## config.mk

```make
export PLATFORM = asap7
export DESIGN_NAME = result_uart_tx_flat
export DESIGN_NICKNAME = d
export VERILOG_FILES = /design/src/rtl/tinyproc_pkg.sv /design/src/rtl/result_uart_tx_if.sv /design/src/rtl/byte_fifo.sv /design/src/rtl/result_uart_tx.sv /design/src/flat_wrapper.sv
export SDC_FILE = /design/constraint.sdc
export NUM_CORES = 1
export LEC_CHECK = 0
export BUFFER_PORTS_ARGS = -buffer_cell BUFx2_ASAP7_75t_R
export CAP_MARGIN = 20
export CORE_UTILIZATION = 40
export CORNER = TC
export CTS_BUF_LIST = BUFx16f_ASAP7_75t_R
export CTS_CLUSTER_DIAMETER = 8
export DETAILED_ROUTE_END_ITERATION = 7
export GPL_ROUTABILITY_DRIVEN = 0
export GPL_TIMING_DRIVEN = 1
export HOLD_SLACK_MARGIN = 3.0
export PLACE_DENSITY = 0.71
export SYNTH_ARGS = -nofsm -noshare
export SYNTH_HDL_FRONTEND = slang
export SYNTH_SLANG_ARGS = --single-unit
```

## constraint.sdc

```tcl
# times in ps, capacitances in fF
create_clock -name clk -period 290 [get_ports clk]
set_clock_uncertainty 10 [all_clocks]
set_input_delay 43.5 -clock clk [delete_from_list [all_inputs] [get_ports clk]]
set_output_delay 43.5 -clock clk [all_outputs]
set_load 1 [all_outputs]
```

## src/rtl/tinyproc_pkg.sv

```systemverilog
// Shared constants and the transmitter state encoding.
package tinyproc_pkg;

    localparam int unsigned DEFAULT_CLKS_PER_BIT = 16;
    localparam int unsigned DEFAULT_FIFO_DEPTH   = 4;
    localparam int unsigned DATA_W               = 8;

    typedef enum logic [1:0] {
        IDLE  = 2'd0,
        START = 2'd1,
        DATA  = 2'd2,
        STOP  = 2'd3
    } tx_state_t;

endpackage

```

## src/rtl/result_uart_tx_if.sv

```systemverilog
// Result-in / serial-out signal bundle of the result UART.
interface result_uart_tx_if;
    import tinyproc_pkg::*;

    logic [DATA_W-1:0] result;
    logic              tx;
    logic              busy;
    logic              overflow;

    modport master (output result, input tx, input busy, input overflow);
    modport slave  (input result, output tx, output busy, output overflow);
endinterface

```

## src/rtl/byte_fifo.sv

```systemverilog
// Small byte queue; a push into a full queue is accepted only when a pop
// happens on the same edge.
module byte_fifo
    import tinyproc_pkg::*;
#(
    parameter int unsigned DEPTH = DEFAULT_FIFO_DEPTH
) (
    input  logic              clk,
    input  logic              reset,
    input  logic              push,
    input  logic [DATA_W-1:0] din,
    input  logic              pop,
    output logic [DATA_W-1:0] dout,
    output logic              full,
    output logic              empty
);

    localparam int unsigned AW = $clog2(DEPTH);
    localparam int unsigned CW = AW + 1;

    logic [DATA_W-1:0] mem [DEPTH];
    logic [AW-1:0]     wr_ptr;
    logic [AW-1:0]     rd_ptr;
    logic [CW-1:0]     count;
    logic              push_ok_c;
    logic              pop_ok_c;

    assign full      = (count == CW'(DEPTH));
    assign empty     = (count == '0);
    assign pop_ok_c  = pop && !empty;
    assign push_ok_c = push && (!full || pop_ok_c);
    assign dout      = mem[rd_ptr];

    // Storage array; no reset needed since empty gates every read.
    always_ff @(posedge clk) begin
        if (push_ok_c) begin
            mem[wr_ptr] <= din;
        end
    end

    // Pointers wrap naturally because DEPTH is a power of two.
    always_ff @(posedge clk or posedge reset) begin
        if (reset) begin
            wr_ptr <= '0;
            rd_ptr <= '0;
            count  <= '0;
        end else begin
            if (push_ok_c) begin
                wr_ptr <= wr_ptr + AW'(1);
            end
            if (pop_ok_c) begin
                rd_ptr <= rd_ptr + AW'(1);
            end
            case ({push_ok_c, pop_ok_c})
                2'b10:   count <= count + CW'(1);
                2'b01:   count <= count - CW'(1);
                default: count <= count;
            endcase
        end
    end

endmodule

```

## src/rtl/result_uart_tx.sv

```systemverilog
// Streams every change of the processor result register out as an 8N1 frame.
module result_uart_tx
    import tinyproc_pkg::*;
#(
    parameter int unsigned CLKS_PER_BIT = DEFAULT_CLKS_PER_BIT,
    parameter int unsigned FIFO_DEPTH   = DEFAULT_FIFO_DEPTH
) (
    input  logic             clk,
    input  logic             reset,
    result_uart_tx_if.slave  bus
);

    localparam int unsigned CNT_W = $clog2(CLKS_PER_BIT);
    localparam logic [CNT_W-1:0] LAST_TICK = CNT_W'(CLKS_PER_BIT - 1);

    tx_state_t         state;
    logic [CNT_W-1:0]  tick_cnt;
    logic [2:0]        bit_cnt;
    logic [DATA_W-1:0] shreg;
    logic [DATA_W-1:0] prev_result;
    logic              tx_q;
    logic              overflow_q;

    logic              change_c;
    logic              pop_c;
    logic [DATA_W-1:0] fifo_dout;
    logic              fifo_full;
    logic              fifo_empty;

    assign change_c = (bus.result != prev_result);
    assign pop_c    = (state == IDLE) && !fifo_empty;

    assign bus.tx       = tx_q;
    assign bus.overflow = overflow_q;
    assign bus.busy     = (state != IDLE) || !fifo_empty;

    byte_fifo #(
        .DEPTH (FIFO_DEPTH)
    ) u_fifo (
        .clk   (clk),
        .reset (reset),
        .push  (change_c),
        .din   (bus.result),
        .pop   (pop_c),
        .dout  (fifo_dout),
        .full  (fifo_full),
        .empty (fifo_empty)
    );

    // Previous-value register used for change detection.
    always_ff @(posedge clk or posedge reset) begin
        if (reset) begin
            prev_result <= '0;
        end else begin
            prev_result <= bus.result;
        end
    end

    // Sticky overflow: a change was lost to a full queue with no pop that edge.
    always_ff @(posedge clk or posedge reset) begin
        if (reset) begin
            overflow_q <= 1'b0;
        end else if (change_c && fifo_full && !pop_c) begin
            overflow_q <= 1'b1;
        end
    end

    // Transmitter FSM with registered serial output.
    always_ff @(posedge clk or posedge reset) begin
        if (reset) begin
            state    <= IDLE;
            tick_cnt <= '0;
            bit_cnt  <= '0;
            shreg    <= '0;
            tx_q     <= 1'b1;
        end else begin
            case (state)
                IDLE: begin
                    tx_q     <= 1'b1;
                    tick_cnt <= '0;
                    bit_cnt  <= '0;
                    if (pop_c) begin
                        shreg <= fifo_dout;
                        tx_q  <= 1'b0;
                        state <= START;
                    end
                end
                START: begin
                    if (tick_cnt == LAST_TICK) begin
                        tick_cnt <= '0;
                        bit_cnt  <= '0;
                        tx_q     <= shreg[0];
                        shreg    <= shreg >> 1;
                        state    <= DATA;
                    end else begin
                        tick_cnt <= tick_cnt + CNT_W'(1);
                    end
                end
                DATA: begin
                    if (tick_cnt == LAST_TICK) begin
                        tick_cnt <= '0;
                        if (bit_cnt == 3'd7) begin
                            tx_q  <= 1'b1;
                            state <= STOP;
                        end else begin
                            bit_cnt <= bit_cnt + 3'd1;
                            tx_q    <= shreg[0];
                            shreg   <= shreg >> 1;
                        end
                    end else begin
                        tick_cnt <= tick_cnt + CNT_W'(1);
                    end
                end
                STOP: begin
                    tx_q <= 1'b1;
                    if (tick_cnt == LAST_TICK) begin
                        tick_cnt <= '0;
                        state    <= IDLE;
                    end else begin
                        tick_cnt <= tick_cnt + CNT_W'(1);
                    end
                end
                default: begin
                    state <= IDLE;
                    tx_q  <= 1'b1;
                end
            endcase
        end
    end

endmodule

```

## src/flat_wrapper.sv

```systemverilog
// flat-port wrapper written by rule: the top's interface ports become plain ports
module result_uart_tx_flat import tinyproc_pkg::*;
#(
    parameter int unsigned CLKS_PER_BIT = DEFAULT_CLKS_PER_BIT,
    parameter int unsigned FIFO_DEPTH   = DEFAULT_FIFO_DEPTH
)
  (clk, reset, bus_result, bus_tx, bus_busy, bus_overflow);
  result_uart_tx_if bus_i ();
  input  logic clk;
  input  logic reset;
  input wire logic [$bits(bus_i.result)-1:0] bus_result;
  output wire logic [$bits(bus_i.tx)-1:0] bus_tx;
  output wire logic [$bits(bus_i.busy)-1:0] bus_busy;
  output wire logic [$bits(bus_i.overflow)-1:0] bus_overflow;
  assign bus_i.result = bus_result;
  assign bus_tx = bus_i.tx;
  assign bus_busy = bus_i.busy;
  assign bus_overflow = bus_i.overflow;
  result_uart_tx #(.CLKS_PER_BIT(CLKS_PER_BIT), .FIFO_DEPTH(FIFO_DEPTH)) u_core (.clk(clk), .reset(reset), .bus(bus_i));
endmodule
```

# Yosys cells after proc, flatten, opt, wreduce, memory -nomap -nowiden
# Memory sizes are Yosys's and may differ from the RTL's.
# Cells that the tools add are included.
[totals]
out_inout_bits = 3
ramBits = 32
elab_cells = 77
regBits = 34
in_bits = 10
mem_count = 1
[mem_list]
columns = ["name", "words", "word_bits", "read_ports", "rd_clocked_by_memory_dff", "write_ports", "line_no", "source"]
rows = [
  ["u_core.u_fifo.mem", 4, 8, 1, 0, 1, "byte_fifo.sv:21", "logic [DATA_W-1:0] mem [DEPTH];"],
]
[op_classes]
reduce_logical = 20
add_sub_neg = 6
n_eq_ne = 15
n_mux = 25
[op_table]
columns = ["op", "n"]
rows = [
  ["$mux 8", 4],
  ["$pmux 8 s3", 1],
  ["$mux 2", 5],
  ["$ne 2x1->1 const B", 5],
  ["$reduce_and 5->1", 2],
  ["$mux 3", 3],
  ["$pmux 3 s3", 1],
  ["$ne 8x8->1", 1],
  ["$pmux 2 s4", 1],
  ["$pmux 4 s2", 1],
  ["$add 3x1->3 const B", 2],
  ["$eq 2x2->1 const B", 3],
  ["$eq 3x3->1 const B", 2],
  ["$mux 1", 6],
  ["$pmux 3 s2", 1],
  ["$logic_and 1x1->1", 5],
  ["$add 2x1->2 const B", 2],
  ["$add 4x1->4 const B", 1],
  ["$eq 2x1->1 const B", 2],
  ["$eq 4x4->1 const B", 1],
  ["$mux 4", 1],
  ["$pmux 1 s4", 1],
  ["$reduce_and 4->1", 1],
  ["$reduce_bool 2->1", 2],
  ["9 further kinds", 12],
]

# Longest topological paths before layout
[logic_depth]
word_depth = 8
depth_mapped = 9
mapped_depth_nobuf = 5

# Modules after synthesis
# Synthesis repeated with hierarchy kept, for this count alone.
[unflattened]
cells_unflattened = 344
hier_area_um2 = 49.208
[by_module_without_submodules]
columns = ["mod", "area_per_inst_um2", "instances", "cells_per_inst"]
rows = [
  ["byte_fifo", 28.810, 1, 220],
  ["result_uart_tx", 20.397, 1, 124],
]

# Least setup slack after synthesis
# OpenSTA, ideal clock, no wires.
[synth_path]
kind = "register to register"
from = "register u_core.state[0]"
to = "memory u_core.u_fifo.mem[3][0]"
arrival_time_ps = 256.3
period_less_slack_ps = 283.7
setup_time_ps = 17.5
n_path_buf = 3
setup_slack_ps = 6.3
path_stages_with_launch = 8
required_ps = 262.5
cell_sequence = "DFFASRHQNx1 -> NAND2x2 -> AND3x1 -> BUFx2 -> AO211x2 -> BUFx6f -> BUFx12f -> OA21x2"
[synth_via]
elab_chain_cells = 7
[synth_rtl]
columns = ["element", "line_no", "source"]
rows = [
  ["start, declared", "result_uart_tx.sv:16", "tx_state_t state;"],
  ["start signal, assigned", "result_uart_tx.sv:71", "state <= IDLE;"],
  ["start signal, assigned", "result_uart_tx.sv:85", "state <= START;"],
  ["start signal, assigned", "result_uart_tx.sv:94", "state <= DATA;"],
  ["$logic_not 2->1", "result_uart_tx.sv:31", "assign pop_c = (state == IDLE) && !fifo_empty;"],
  ["$logic_and 1x1->1", "result_uart_tx.sv:31", ""],
  ["$logic_and 1x1->1", "byte_fifo.sv:30", "assign pop_ok_c = pop && !empty;"],
  ["$logic_or 1x1->1", "byte_fifo.sv:31", "assign push_ok_c = push && (!full || pop_ok_c);"],
  ["$logic_and 1x1->1", "byte_fifo.sv:31", ""],
  ["$mux 1", "byte_fifo.sv:36", "if (push_ok_c) begin"],
  ["$mux 1 (implied by the code)", "byte_fifo.sv:37", "mem[wr_ptr] <= din;"],
  ["end, declared", "byte_fifo.sv:21", ""],
]
# No other way between the ends.

# Worst setup path after layout
[layout_path]
from = "register u_core.state[1]"
to = "output bus_busy"
[layout_via]
elab_chain_cells = 2
[layout_rtl]
columns = ["element", "line_no", "source"]
rows = [
  ["$reduce_bool 2->1", "result_uart_tx.sv:35", "assign bus.busy = (state != IDLE) || !fifo_empty;"],
  ["$logic_or 1x1->1", "result_uart_tx.sv:35", ""],
  ["end, declared", "flat_wrapper.sv:13", "output wire logic [$bits(bus_i.busy)-1:0] bus_busy;"],
]
# No other way between the ends.

==> metrics.txt <==
DPL Wire Length=518.4 um; Crit Path Max Fanout=8; antenna-violating nets left=0; Hold/Removal Path Class=in2reg; Clk pin slew, worst setup/hold paths=11 ps; Critical Path Sink=bus_busy; area of the multi-input gates=22.51 um^2; fin cells=472; PortBufs=12; number of global-route vias before repair=2,719; Leak Pwr=45.70 nW; fin. max-slew vios=0; antenna cells=0; cell depth of the worst hold path=2; largest net degree at the start of global routing=35; CTS tree=done; Power Density=22,300 nW/um^2; Area Growth Syn to Fin=18.07%; Register-to-Register Path Depth=6; share of cells above drive strength 1=38.52%; Die Ht=12.97 um; hold_sp=bus_result[6]; max incr delay on CP=69 ps; Avg Cell Area, Syn=0.1510 um^2; post-CTS repair timing setup buffer count=0; Top Layer Used=M5; tightest hold margin=11.51 ps; Fin. Hold Viols=0; Clock Path Buffers=2; first-pass GRT wire length=1250 um; Seq/Total Area, Yosys=46.14%; Critical Path Stages=4; largest area contributor in the netlist=DFFASRHQNx1; cts bufs inserted=9; die area=168.3 um^2; Cell Count Post-Placement=456; r2r startpoint=u_core.prev_result[7]; DRT iter0 DRCs=24; largest cells by area after synthesis=DFFASRHQNx1 (27%), DFFHQNx1 (19%), OA21x2 (9.1%); CP Capture Type=output port; synth warn=1; slew at the pin closest to its max-slew limit=114.3 ps; Setup crit start=u_core.state[1]; wire length on M2=329 um; clk sink count=66; post-cts resize count=0; Synth cell types=31; 1st-pass router iterations=3; routed len/inst=1.555 um; GR Overflow Total=0; crit-path cells=BUFx3, AND2x2, NAND2x1, BUFx2; worst-skew pair later-pin latency=48 ps; Via Count=2,863; Post-DP Area=52.91 um^2; Yosys reg bits=66; Slew headroom=64.27%; startpoint class of the critical path=flop; WS Path Type=reg2out; Sum Neg Setup Slack=0 ps; run status=finished, final reports clean; routed wire length=734 um; Mapped Area=48.16 um^2; Core Rows=40; FF+latch area=22.22 um^2; CP Data Required Time=237 ps; Post-route DRC=0; Tmin final=278.1 ps; number of H-tree levels=3; FILL cells=576; worst reg2reg endpoint=u_core.u_fifo.count[1]; delay-heaviest family, CP=flip-flops; post-synthesis cell count=319; setup repair after global routing missed its margin=no; Final period util=95.89%; Max VDD drop=6.236 mV; clock root cell=BUFx16f; share of the synthesized area in the top cell type=26.76%; FF-to-FF setup slack=15 ps; gr usage total=5.737%; core box area=117.8 um^2; Nets=397; initial core utilization=40.88%; M3 routed WL=351 um; WP data arrival=225 ps; number of hold buffers added after cts=0; CP Buf/Inv Count=2; DR WL M4=34 um; Critical Path Slowest Stage Cell=DFFASRHQNx1; die width=12.97 um; fmax=3596 MHz; max cap viols=0; post-route design area=56.86 um^2; Via-to-Cell Ratio=6.066; I/O pin cnt=13; Final setup viols=0
## flip-flops by register name, summed over array words and instances, names as in the netlist
register              cells
u_core.state              2
u_core.bit_cnt            3
u_core.u_fifo.rd_ptr      2
u_core.prev_result        8
u_core.u_fifo.mem        32
u_core.bus.overflow       1
u_core.u_fifo.count       3
u_core.shreg              8
u_core.tick_cnt           4
u_core.bus.tx             1
u_core.u_fifo.wr_ptr      2
## layout make-up
class | count | area share, %
clock buffers | 11 | 6.205
clock inverters | 5 | 0.6923
inverters | 20 | 1.564
multi-input cells | 214 | 39.59
flip-flops and latches | 66 | 39.08
well taps | 80 | 4.103
tie cells | 34 | 2.615
repair buffers | 42 | 6.154
## synthesized netlist by cell type, drive strengths merged
cell	number
OR3	4
AOI211	5
XNOR2	3
DFFHQN	32
TIEHI	1
OA211	8
XOR2	11
DFFASRHQN	34
AO21	25
OR4	2
NOR2	12
NAND2	51
INV	20
AOI221	2
AND4	2
OAI21	12
OR2	12
BUF	18
AND2	8
AOI21	2
AND3	8
AO211	4
OA21	43
## worst reg2reg max path: stages, from the launching register on
cell and delay (ps):
DFFASRHQNx1 56, XOR2x2 37, AND4x2 47, BUFx3 29, AND3x1 35, AO21x1 23, AO21x1 18
## power breakdown
group          leakage, nW  total, W  switching (W)  internal [W]
Clock                 6.06  0.000396       0.000130      0.000266
Combinational         26.5  0.000423       0.000182      0.000242
Sequential            13.1  0.000448      0.0000603      0.000388
Total                 45.7   0.00127       0.000372      0.000896
## kinds of logic (layout without fill, tap and decap cells)
group | count (synthesis) | count (layout) | share of synthesized area, %
and+or+nand+nor | 99 | 99 | 18.35
DFF | 66 | 66 | 46.14
xor gates and xnor gates | 14 | 14 | 4.693
other | 1 | 34 | 0.09083
buffers and inverters | 38 | 78 | 7.084
AOI/OAI and AO/OA | 101 | 101 | 23.65
## cells in the final DEF (no fill, tap or decap), types with 3 or more instances in the layout
master and instances:
AND2x2 7, AND3x1 8, AO211x2 4, AO21x1 23, AOI211x1 5, BUFx16f 11, BUFx2 12, BUFx3 30
DFFASRHQNx1 34, DFFHQNx1 32, INVx1 20, NAND2x1 50, NOR2x1 12, OA211x2 8, OA21x2 43, OAI21x1 12
OR2x2 12, OR3x1 4, TIEHIx1 34, XNOR2x2 3, XOR2x2 10
## worst min path at each step
stage	end
after floorplan	u_core.prev_result[0]
after global routing	u_core.prev_result[6]
final	u_core.prev_result[6]
after detailed placement	u_core.bus.overflow
after CTS	u_core.prev_result[3]
after global placement	u_core.bus.overflow
## metrics by stage
step | utilization (%) | total power, W | setup WS, ps
6_report | 48.27 | 0.001268 | 11.92
5_1_grt | 48.27 | 0.001306 | 2.389
4_1_cts | 48.24 | 0.001273 | 6.416
3_5_place_dp | 44.91 | 0.0008743 | 0.7337
3_3_place_gp | 44.91 | 0.0008700 | 4.994
2_1_floorplan | - | 0.0008608 | 6.255
## metal layers
| metal | vias up | GRT usage [%] |
|---|---|---|
| M6 | 0 | 0 |
| M3 | 82 | 10.91 |
| M4 | 19 | 1.436 |
| M7 | - | 0 |
| M2 | 1598 | 13.74 |
| M5 | 0 | 2.175 |
| M1 | 1164 | - |
(Power assumes the default switching activity.)
